File: src/rtl/mioc_test_pkg.sv
// Shared types and constants for the MIOC gate-under-test pattern sequencer.
package mioc_test_pkg;

   // Sequencer states
   typedef enum logic [2:0] {
      IDLE   = 3'd0,
      APPLY  = 3'd1,
      SETTLE = 3'd2,
      SAMPLE = 3'd3,
      DONE   = 3'd4
   } mioc_state_e;

   // Expected-z truth tables, bit i = expected z for input pattern i
   localparam logic [7:0] NOR3_TT  = 8'h01;
   localparam logic [7:0] NAND3_TT = 8'h7F;
   localparam logic [1:0] INV_TT   = 2'b01;

   localparam int unsigned SETTLE_CYCLES_DEF = 100;

   // Settle counter width; covers the full legal SETTLE_CYCLES range
   localparam int unsigned CNT_W = 16;

endpackage

File: src/rtl/mioc_sync2.sv
// Two-flop synchroniser for a single asynchronous input.
module mioc_sync2 (
   input  logic clk,
   input  logic rst_n,
   input  logic d,
   output logic q
);

   logic meta;

   // Shift the asynchronous input through two flops
   always_ff @(posedge clk or negedge rst_n) begin
      if (!rst_n) begin
         meta <= 1'b0;
         q    <= 1'b0;
      end else begin
         meta <= d;
         q    <= meta;
      end
   end

endmodule

File: src/rtl/mioc_gate_pattern_seq.sv
// Walks a gate under test through every input pattern, waits a settle
// interval, samples its output and compares against a truth table.
module mioc_gate_pattern_seq
   import mioc_test_pkg::*;
#(
   parameter int unsigned           N_IN          = 3,
   parameter int unsigned           SETTLE_CYCLES = SETTLE_CYCLES_DEF,
   parameter logic [(1<<N_IN)-1:0]  EXPECT        = NOR3_TT
) (
   input  logic                   clk,
   input  logic                   rst_n,
   input  logic                   start,
   output logic [N_IN-1:0]        gate_in,
   input  logic                   z,
   output logic                   busy,
   output logic                   done,
   output logic                   pass,
   output logic [N_IN:0]          err_count,
   output logic [(1<<N_IN)-1:0]   fail_vec,
   output logic                   log_valid,
   output logic [N_IN-1:0]        log_pattern,
   output logic                   log_z,
   output logic                   log_err
);

   localparam int unsigned P  = 1 << N_IN;
   localparam int unsigned EW = N_IN + 1;

   // Reject illegal configurations at elaboration
   if (N_IN < 1 || N_IN > 4) begin : g_bad_n_in
      $error("mioc_gate_pattern_seq: N_IN must be in 1..4");
   end
   if (SETTLE_CYCLES < 3 || SETTLE_CYCLES > 65535) begin : g_bad_settle
      $error("mioc_gate_pattern_seq: SETTLE_CYCLES must be in 3..65535");
   end

   mioc_state_e       state_q, state_d;
   logic [N_IN-1:0]   pat_q, pat_d;
   logic [CNT_W-1:0]  cnt_q, cnt_d;
   logic              z_s;
   logic              mism;

   logic [N_IN-1:0]   gate_in_d;
   logic              busy_d, done_d, pass_d;
   logic [EW-1:0]     err_d;
   logic [P-1:0]      fail_d;
   logic              log_valid_d, log_z_d, log_err_d;
   logic [N_IN-1:0]   log_pattern_d;

   // Bring the gate output into the clk domain
   mioc_sync2 u_sync_z (
      .clk   (clk),
      .rst_n (rst_n),
      .d     (z),
      .q     (z_s)
   );

   // State register
   always_ff @(posedge clk or negedge rst_n) begin
      if (!rst_n) state_q <= IDLE;
      else        state_q <= state_d;
   end

   // Next-state and next-output logic
   always_comb begin
      state_d       = state_q;
      pat_d         = pat_q;
      cnt_d         = cnt_q;
      gate_in_d     = gate_in;
      err_d         = err_count;
      fail_d        = fail_vec;
      log_valid_d   = 1'b0;
      log_pattern_d = log_pattern;
      log_z_d       = log_z;
      log_err_d     = log_err;
      mism          = z_s ^ EXPECT[pat_q];

      case (state_q)
         IDLE, DONE: begin
            if (start) begin
               pat_d     = '0;
               err_d     = '0;
               fail_d    = '0;
               gate_in_d = '0;
               state_d   = APPLY;
            end
         end
         APPLY: begin
            cnt_d   = CNT_W'(SETTLE_CYCLES - 1);
            state_d = SETTLE;
         end
         SETTLE: begin
            if (cnt_q == '0) state_d = SAMPLE;
            else             cnt_d   = cnt_q - CNT_W'(1);
         end
         SAMPLE: begin
            log_valid_d   = 1'b1;
            log_pattern_d = pat_q;
            log_z_d       = z_s;
            log_err_d     = mism;
            if (mism) begin
               err_d         = err_count + EW'(1);
               fail_d[pat_q] = 1'b1;
            end
            if (pat_q == N_IN'(P - 1)) begin
               gate_in_d = '0;
               state_d   = DONE;
            end else begin
               pat_d     = pat_q + N_IN'(1);
               gate_in_d = pat_d;
               state_d   = APPLY;
            end
         end
         default: begin
            gate_in_d = '0;
            state_d   = IDLE;
         end
      endcase

      busy_d = (state_d == APPLY) || (state_d == SETTLE) || (state_d == SAMPLE);
      done_d = (state_d == DONE);
      pass_d = done_d && (err_d == '0);
   end

   // Registered datapath and outputs
   always_ff @(posedge clk or negedge rst_n) begin
      if (!rst_n) begin
         pat_q       <= '0;
         cnt_q       <= '0;
         gate_in     <= '0;
         busy        <= 1'b0;
         done        <= 1'b0;
         pass        <= 1'b0;
         err_count   <= '0;
         fail_vec    <= '0;
         log_valid   <= 1'b0;
         log_pattern <= '0;
         log_z       <= 1'b0;
         log_err     <= 1'b0;
      end else begin
         pat_q       <= pat_d;
         cnt_q       <= cnt_d;
         gate_in     <= gate_in_d;
         busy        <= busy_d;
         done        <= done_d;
         pass        <= pass_d;
         err_count   <= err_d;
         fail_vec    <= fail_d;
         log_valid   <= log_valid_d;
         log_pattern <= log_pattern_d;
         log_z       <= log_z_d;
         log_err     <= log_err_d;
      end
   end

endmodule

File: config.mk
export PLATFORM = asap7
export DESIGN_NAME = mioc_gate_pattern_seq
export DESIGN_NICKNAME = d
export VERILOG_FILES = /design/src/rtl/mioc_test_pkg.sv /design/src/rtl/mioc_sync2.sv /design/src/rtl/mioc_gate_pattern_seq.sv
export SDC_FILE = /design/constraint.sdc
export NUM_CORES = 1
export LEC_CHECK = 0
export BUFFER_PORTS_ARGS = -buffer_cell BUFx2_ASAP7_75t_R
export CORE_MARGIN = 1.5
export CORE_UTILIZATION = 45
export CORNER = TC
export DETAILED_ROUTE_END_ITERATION = 10
export PLACE_DENSITY = 0.7
export SYNTH_ARGS = -nofsm -noshare
export SYNTH_HDL_FRONTEND = slang
export SYNTH_SLANG_ARGS = --single-unit
File: constraint.sdc
# times in ps, capacitances in fF
create_clock -name clk -period 260 [get_ports clk]
set_clock_uncertainty 10 [all_clocks]
set_input_delay 26 -clock clk [delete_from_list [all_inputs] [get_ports clk]]
set_output_delay 26 -clock clk [all_outputs]
set_load 0.5 [all_outputs]
# --- Word level (Yosys, flattened, before mapping) ---
# Memories as Yosys holds them, arrays and structs flattened.
# Index checks and enable logic that the tools add are counted.
totals:
  elab_cells: 73
  n_memories: 1
  rom_bits: 8
  register_bits: 48
classes:
  n_eq_ne: 13
  addsub: 3
  reduce_logical: 15
  n_mux: 21
  bitwise_logic: 3
  n_lt_le_gt_ge: 2
mem_list:
  columns: ["name", "depth", "width", "rd", "rd_ports_with_merged_regs", "write_ports", "line", "text"]
  rows:
  - ["(name not given)", 8, 1, 1, 0, 0, "mioc_gate_pattern_seq.sv:76", "mism = z_s ^ EXPECT[pat_q];"]
ops:
  columns: ["operator", "count"]
  rows:
  - ["$pmux 16 s2", 1]
  - ["$mux 3", 6]
  - ["$logic_not 16->1", 1]
  - ["$mux 16", 1]
  - ["$mux 8", 2]
  - ["$pmux 8 s2", 1]
  - ["$sub 16x1->16 const B", 1]
  - ["$eq 3x2->1 const B", 4]
  - ["$pmux 3 s4", 1]
  - ["$eq 3x3->1 const B", 3]
  - ["$pmux 3 s3", 1]
  - ["$mux 4", 2]
  - ["$ne 2x2->1 const B", 4]
  - ["$or 8x8->8", 1]
  - ["$pmux 4 s2", 1]
  - ["$eq 3x1->1 const B", 2]
  - ["$pmux 3 s2", 1]
  - ["$reduce_and 3->1", 2]
  - ["$add 4x1->4 const B", 1]
  - ["$logic_not 4->1", 1]
  - ["$lt 3x4->1 const B", 1]
  - ["$reduce_and 2->1", 2]
  - ["$reduce_bool 2->1", 2]
  - ["$reduce_or 2->1", 2]
  - ["9 further kinds", 13]

# --- Depth between registers and ports, before layout ---
# Gate-level depths: netlist (run 1).
depth:
  word_depth: 7
  depth_mapped: 7
  ltp_nobuf: 5

# --- By module ---
# From an unflattened synthesis (run 1), not the netlist that was laid out.
hier_totals:
  cells_unflattened: 243
  area_unflattened_um2: 35.327
by_module_without_submodules:
  columns: ["module", "instances", "seq_area_each_um2", "area_each_um2", "cells_each"]
  rows:
  - ["mioc_gate_pattern_seq", 1, 17.059, 34.380, 238]
  - ["mioc_sync2", 1, 0.758, 0.948, 5]

# --- Worst setup path after synthesis (run 1) ---
# No wires, ideal clock.
synth_timing:
  kind: "reg2reg"
  start: "register cnt_q[1]"
  end: "register cnt_q[12]"
  path_stages_with_launch: 7
  setup_ps: 26.9
  t_arrival_ps: 242.8
  path_buffers: 1
  slack_ps: -19.6
  required_time_ps: 223.1
  path_cell_list: "DFFASRHQNx1 AND4x2 AND4x2 AOI21x1 BUFx6f OA21x2 OAI22x1"
synth_between:
  elab_chain_cells: 3
  word_cells_on_any_way: 6
  classes_between: "add/sub (1); eq/ne (1); mux (2); reduce/logical (2)"
synth_rtl:
  columns: ["item", "line", "text"]
  rows:
  - ["start: declaration", "mioc_gate_pattern_seq.sv:39", "logic [CNT_W-1:0] cnt_q, cnt_d;"]
  - ["start signal: assignment", "mioc_gate_pattern_seq.sv:142", "cnt_q <= cnt_d;"]
  - ["$sub 16x1->16 or $logic_not 16->1 (tied branches)", "mioc_gate_pattern_seq.sv:94, mioc_gate_pattern_seq.sv:93", null]
  - ["$mux 16 or $ne 2x2->1 (tied branches)", null, null]
  - ["$pmux 16 s2 or $reduce_and 2->1 (tied branches)", null, null]
# Several ways; a longest one is shown, not always the timed one. The select of a mux whose other input is x is not followed.
# A chain may end at the register's enable or synchronous reset.

# --- Worst setup path in the final report (run 1) ---
layout_timing:
  start: "register cnt_q[13]"
  end: "register cnt_q[2]"
layout_between:
  elab_chain_cells: 3
layout_rtl:
  columns: ["item", "line", "text"]
  rows:
  - ["$logic_not 16->1", "mioc_gate_pattern_seq.sv:93", "if (cnt_q == '0) state_d = SAMPLE;"]
  - ["$ne 2x2->1 (no line)", null, null]
  - ["$reduce_and 2->1 (no line)", null, null]
# Every way passes these cells.

==> results of run 1 <==
metrics by stage:
| step | util [%] | TNS [ps] |
|---|---|---|
| after CTS | 59.0 | 0 |
| after floorplan | - | -155 |
| after global routing | 60.3 | -17.1 |
| after detailed placement | 57.2 | 0 |
| final | 60.3 | -0.296 |
| after global placement | 57.2 | 0 |
power by group through the flow:
stage | Sequential (uW) | Clock [uW] | Combinational [uW]
3_5_place_dp | 274 | 0 | 511
3_3_place_gp | 273 | 0 | 508
2_1_floorplan | 279 | 0 | 382
4_1_cts | 267 | 93.0 | 523
6_report | 267 | 92.0 | 551
5_1_grt | 270 | 98.1 | 581
synthesized netlist by cell type (all sizes together):
master,count
AND2,7
AND3,11
AND4,8
AND5,3
AO21,15
AO22,3
AO221,1
AO32,5
AOI21,10
AOI22,2
BUF,10
DFFASRHQN,47
INV,43
NAND2,11
NOR2,12
OA21,14
OA211,2
OAI21,5
OAI22,4
OR2,4
OR3,9
OR4,6
TIEHI,1
XOR2,4
registers in the layout, indices dropped and copies added, names as in the netlist, 2 cells and up:
name / count
pat_q: 3
err_count: 4
state_q: 2
gate_in: 3
cnt_q: 16
fail_vec: 8
log_pattern: 3
final timing paths:
| check | from | cells after the start | slack [ps] | to |
|---|---|---|---|---|
| hold / removal | rst_n | 4 | 3 | cnt_q[9] |
| setup reg to reg | cnt_q[13] | 5 | -0.2 | cnt_q[2] |
| hold reg to reg | u_sync_z.meta | 1 | 35 | u_sync_z.q |
| setup / recovery | cnt_q[13] | 5 | -0.2 | cnt_q[2] |
| min in group clk | start | 4 | 6 | done |
| max in group asynchronous | rst_n | 4 | 206 | fail_vec[1] |
routing by layer:
| layer | part of all wire, % | global-route usage, % |
|---|---|---|
| M2 | 41 | 14.9 |
| M3 | 45 | 10.2 |
| M4 | 10 | 1.59 |
| M5 | 2.7 | 1.64 |
| M6 | 0 | 0 |
| M7 | 0 | 0 |
repair_timing:
action,CTS,global route
endpoints found under the hold margin,50,0
gates resized for setup,3,5
setup endpoints to repair,4,18
setup buffers,1,7
hold buffers,7,0
pin swaps,1,10
area by class of cell:
class	count	share of cell area (%)
Timing Repair Buffer	81	14.9
Tie cell	47	4.48
Clock buffer	5	0.794
Inverter	43	4.19
Multi-Input combinational cell	136	32.4
Sequential cell	47	38.8
Clock inverter	2	0.350
Tap cell	64	4.07
logic make-up after synthesis:
group           count (synthesis)  share of synthesized area [%]
simple gates                   71                           19.2
compound gates                 61                           19.4
buf+inv                        53                           8.65
flops                          47                           50.8
xor+xnor                        4                           1.87
other cells                     1                          0.125
critical path, stage by stage, from the launching register on:
cell and delay, ps:
DFFASRHQNx1_ASAP7_75t_R 72, AND3x1_ASAP7_75t_R 33, AND4x2_ASAP7_75t_R 43, AO21x2_ASAP7_75t_R 37
AO21x1_ASAP7_75t_R 20, AO32x2_ASAP7_75t_R 27
==> impl_summary.txt, run 1 <==
----------------------------------------------------
[Outcome]
  Run status ... finished, violations left
  Failing checks ... setup timing

[Routing]
  Detailed-router iteration count before antenna repair ... 4
  Detail Route M3 WL ... 286 um
  M2 routed wirelength after detailed routing ... 261 um
  Vias post-DR ... 2548
  DRT iter0 DRCs ... 86
  Routed WL per cell ... 1.49 um
  Number of nets with antenna violations after detailed routing ... 0
  Final routed wirelength across all metal layers ... about 630 um
  M4 wire length ... 66 um
  DRC violations left ... 0
  Per-cell via count in the routed design ... 6.00

[Finish]
  Diodes inserted ... 0
  Count of fill cells added during filler insertion ... 408
  Fraction of layout cells with a size suffix above 1 ... between 30 and 40%
  Layout area overhead ... 30.8%
  Final-stage net count ... about 370
  Seq. cell area ... 17.8 um^2
  Final design instance area without fill ... 45.9 um^2
  Area occupied by multi-input gates ... between 10 and 15 um^2
  Most used cells in the layout excluding fill and tap cells ... DFFASRHQNx1_ASAP7_75t_R, TIEHIx1_ASAP7_75t_R, BUFx3_ASAP7_75t_R
  Post-layout instance count excluding filler cells ... between 400 and 500

[Place]
  Placement Setup Slack ... 2.02 ps
  Quantity of I/O buffers inserted on ports ... 27
  Weighted congestion at the end of routability-driven global placement ... between 0.5 and 0.6
  Total instance count after detailed placement ... 403
  Standard cell area after detailed placement ... 43.5 um^2
  DPL Wire Length ... 475 um

[Power]
  Gate power share ... between 60% and 70%
  Peak VDD IR ... 0.00518 V
  Switch Pwr ... 369 uW
  Final total power ... 909 uW
  Internal power ... 540 uW
  Sw Share ... between 40 and 50%
  Total power per unit cell area ... 19800 mW/mm^2
  Pleak ... roughly 0.036 uW
  Fraction of power consumed by sequential logic ... 29.3%
  Clock network fraction of design power ... 10.1%

[Global routing]
  Number of global-route vias before repair ... between 2000 and 2500
  Global-route usage over all layers ... 5.75%
  First-pass GRT wire length ... 1060 um
  Largest net degree at the start of global routing ... 48
  Grt ovf ... 0

[STA]
  Final period utilization ... 100%
  Shortest clock period the worst path allows after layout ... roughly 260 ps
  Setup violators final ... 2
  Worst-margin pin slew ... between 80 and 90 ps
  Hold slack final ... between 3 and 4 ps
  Post-route worst setup slack ... -0.216 ps
  Count of final max-slew check failures ... 0
  Max-slew headroom ... 74.7%
  Unrepaired setup endpoints after global routing ... yes
  Number of hold violations in the final report ... 0
  Fmax ... between 3 and 4 GHz

[Critical path]
  Type of the setup path with the least slack ... reg -> reg
  Data arrival, critical path ... 289 ps
  Req. time, crit path ... a little under 300 ps
  Worst-path maximum fanout ... 7
  Startpoint type of the worst setup path ... register
  Kind of end point of the critical path ... register

[Synth]
  Seq/Total Area, Yosys ... 50.8%
  Yosys Warn Count ... 1
  Mapped Avg Cell Area ... 0.148 um^2
  Synth top area cells ... DFFASRHQNx1_ASAP7_75t_R, INVx1_ASAP7_75t_R, OA21x2_ASAP7_75t_R
  Summed instance area of the synthesized netlist ... 35.1 um^2
  Yosys top cell area share ... 50.8%
  Yosys top cell by area ... DFFASRHQNx1_ASAP7_75t_R
  Number of different library cells in the post-synthesis netlist ... 35
  Cell count after synthesis ... 237
  Yosys reg bits ... 47

[Die]
  Chip width ... 11.8 um
  Placement Rows ... 32
  Initial core utilization ... 46.1%
  Core region area ... 76.0 um^2
  I/O pin count ... 28
  Height of the chip ... 11.8 um
  DIE AREA ... 140 um^2

[CTS]
  CTS tree ... done
  Clock root buffer ... BUFx2_ASAP7_75t_R
  Clock tree buffer depth ... 2
  Number of levels the H-tree was split into ... 2
  Clock sink count ... 47
  Number of CTS-inserted buffers ... 5
  Clock latency reported for the late side of the worst-skew pair ... 56 ps
  Clock edge transition at the registers on the reported setup and hold paths ... between 40 and 50 ps

[Worst hold path]
  Class of the tightest hold or removal check ... in -> async

[Flow run]
  Max-Cap Viols ... 0

----------------------------------------------------
Power figures use the tool's default switching activity.
==> inputs of run 2 (changes only) <==
Settings changed: GPL_TIMING_DRIVEN set to 0.
==> impl_summary.txt, run 2 (synthesized netlist as in run 1, its figures left out) <==
----------------------------------------------------
[Global routing]
  Global-route usage over all layers ... 6.26% (+0.51 points)
  Largest net degree at the start of global routing ... 48 (unchanged)
  Grt ovf ... 0 (unchanged)
  First-pass GRT wire length ... 1140 um (+7.2%)
  Number of global-route vias before repair ... 2355 (+4.6%)

[Routing]
  Number of nets with antenna violations after detailed routing ... 0 (unchanged)
  DRT iter0 DRCs ... 134 (+56%)
  Detail Route M3 WL ... 327 um (+14%)
  M4 wire length ... 59 um (-11%)
  Vias post-DR ... 2573 (+0.98%)
  DRC violations left ... 0 (unchanged)
  M2 routed wirelength after detailed routing ... 277 um (+6.1%)
  Routed WL per cell ... 1.62 um (+9.0%)
  Detailed-router iteration count before antenna repair ... 4 (unchanged)
  Final routed wirelength across all metal layers ... 679 um (+7.4%)
  Per-cell via count in the routed design ... 6.14 (+2.4%)

[Finish]
  Count of fill cells added during filler insertion ... 427 (+4.7%)
  Largest register by flop count ... cnt_q
  Final-stage net count ... 358 (-1.9%)
  Regs by FF count ... cnt_q: 16 flops, fail_vec: 8 flops, err_count: 4 flops
  Post-layout instance count excluding filler cells ... 419 (-1.4%)
  Most used cells in the layout excluding fill and tap cells ... DFFASRHQNx1_ASAP7_75t_R, TIEHIx1_ASAP7_75t_R, INVx1_ASAP7_75t_R, BUFx2_ASAP7_75t_R, BUFx3_ASAP7_75t_R
  Layout area overhead ... 30.8% (unchanged)
  Layout Utilization ... 60.3% (unchanged)
  Diodes inserted ... 0 (unchanged)
  Flip-flop count of the largest register after layout ... 16 (unchanged)
  Fraction of layout cells with a size suffix above 1 ... 37.2% (-0.21 points)

[Place]
  DPL Wire Length ... 447 um (-5.8%)
  Weighted congestion at the end of routability-driven global placement ... 0.552 (+2.0%)
  Quantity of I/O buffers inserted on ports ... 27 (unchanged)
  Total instance count after detailed placement ... 374 (-7.2%)

[CTS]
  CTS tree ... done
  Clock latency reported for the late side of the worst-skew pair ... 57 ps (about the same)
  Number of CTS-inserted buffers ... 5 (unchanged)
  Clock tree buffer depth ... 2 (unchanged)
  Clock sink count ... 47 (unchanged)
  Clock edge transition at the registers on the reported setup and hold paths ... 45 ps (+4 ps)
  Clock root buffer ... BUFx2_ASAP7_75t_R
  Number of levels the H-tree was split into ... 2 (unchanged)

[Die]
  Core region area ... 76.0 um^2 (unchanged)
  Chip width ... 11.8 um (unchanged)
  Placement Rows ... 32 (unchanged)
  Initial core utilization ... 46.1% (unchanged)
  Height of the chip ... 11.8 um (unchanged)
  I/O pin count ... 28 (unchanged)
  DIE AREA ... 140 um^2 (unchanged)

[Worst hold path]
  Class of the tightest hold or removal check ... in -> reg

[Outcome]
  Failing checks ... setup timing
  Run status ... finished, violations left

[STA]
  Unrepaired setup endpoints after global routing ... yes
  Shortest clock period the worst path allows after layout ... 272 ps (+12.1 ps)
  Final period utilization ... 105% (+4.7 points)
  Post-route worst setup slack ... -12.3 ps (-12.1 ps)
  Max-slew headroom ... 36.7% (-38 points)
  Number of hold violations in the final report ... 0 (unchanged)
  Worst-margin pin slew ... 203 ps (+122 ps)
  Count of final max-slew check failures ... 0 (unchanged)
  Fmax ... 3.67 GHz (-4.4%)
  Setup violators final ... 20 (+18)

[Critical path]
  Worst-path maximum fanout ... 7 (unchanged)
  Stage delay of the slowest cell on the critical path ... 87 ps (+15 ps)
  CP cell instances ... OR3x2, OR2x2, BUFx6f, OR4x1, AOI21x1
  Type of the setup path with the least slack ... reg -> reg
  Kind of end point of the critical path ... register
  Critical-path top delay cell ... DFFASRHQNx1_ASAP7_75t_R
  Req. time, crit path ... 287 ps (-2 ps)
  Startpoint type of the worst setup path ... register
  Data arrival, critical path ... 300 ps (+10 ps)

[Power]
  Total power per unit cell area ... 21100 mW/mm^2 (+6.3%)
  Peak VDD IR ... 0.00458 V (-12%)
  Pleak ... 0.0356 uW (about the same)

[Flow run]
  Max-Cap Viols ... 0 (unchanged)

----------------------------------------------------
run 2: cell types whose count changed in the layout (fill, tap and decap cells not counted), moves of 2 or more:
cell,delta
INVx1_ASAP7_75t_R,-2
BUFx3_ASAP7_75t_R,-14
BUFx6f_ASAP7_75t_R,+6
BUFx8_ASAP7_75t_R,+2
INVx2_ASAP7_75t_R,+2
run 2: layout make-up:
class | count | area, um^2 | share of cell area, %
Sequential cell | 47 | 17.8 | 38.8
Multi-Input combinational cell | 136 | 14.8 | 32.3
Timing Repair Buffer | 67 | 5.73 | 12.5
Tie cell | 47 | 2.06 | 4.48
Inverter | 43 | 1.95 | 4.26
Tap cell | 64 | 1.87 | 4.07
Buffer | 7 | 0.860 | 1.87
Clock buffer | 7 | 0.714 | 1.56
Clock inverter | 1 | 0.0875 | 0.191
run 2: stage by stage:
step	total power, uW	cell area, um^2	setup TNS, ps	hold slack, ps	setup WS, ps
global placement	740	40.9	-431	21.5	-33.5
detailed placement	743	40.9	-481	21.5	-34.9
global route	1000	45.9	-236	4.51	-15.9
CTS	960	45.5	-142	0.479	-15.4
finish	966	45.9	-138	7.70	-12.3
floorplan	662	37.1	-155	-5.16	-19.3
run 2: path summary, 6_finish.rpt:
kind,from,to,slack [ps],cells after the start
max,state_q[0],fail_vec[6],-12,5
min,start,done,8,4
max reg2reg,state_q[0],fail_vec[6],-12,5
min reg2reg,u_sync_z.meta,u_sync_z.q,34,1
max in group asynchronous,rst_n,cnt_q[9],190,2
min in group asynchronous,rst_n,cnt_q[1],8,2
run 2: repair_timing:
item	4_1_cts	5_1_grt
setup buffers	27	6
hold buffers	5	1
hold endpoints to repair	28	1
cloned	1	0
setup endpoints to repair	35	25
pin swaps	15	9
resized for setup	12	4
run 2: power by group:
group | total, uW | switching [uW] | internal [uW]
sequential | 275 | 36.6 | 238
combinational | 574 | 278 | 296
clock | 117 | 69.6 | 47.3
run 2: per-layer routing:
metal | GRT usage [%] | vias to the layer above | part of all wire (%)
M1 | - | 983 | -
M2 | 15.5 | 1437 | 41
M3 | 11.9 | 132 | 48
M4 | 1.59 | 21 | 8.7
M5 | 1.67 | 0 | 2.2
M6 | 0 | 0 | 0
M7 | 0 | - | 0
run 2: worst max-delay path: cells and delay by family (launching register included):
kind | cells | cell delay, ps
AO/OA/AOI/OAI | 1 | 14
buffers and inverters | 1 | 22
flip-flops | 1 | 87
AND/OR/NAND/NOR | 3 | 116
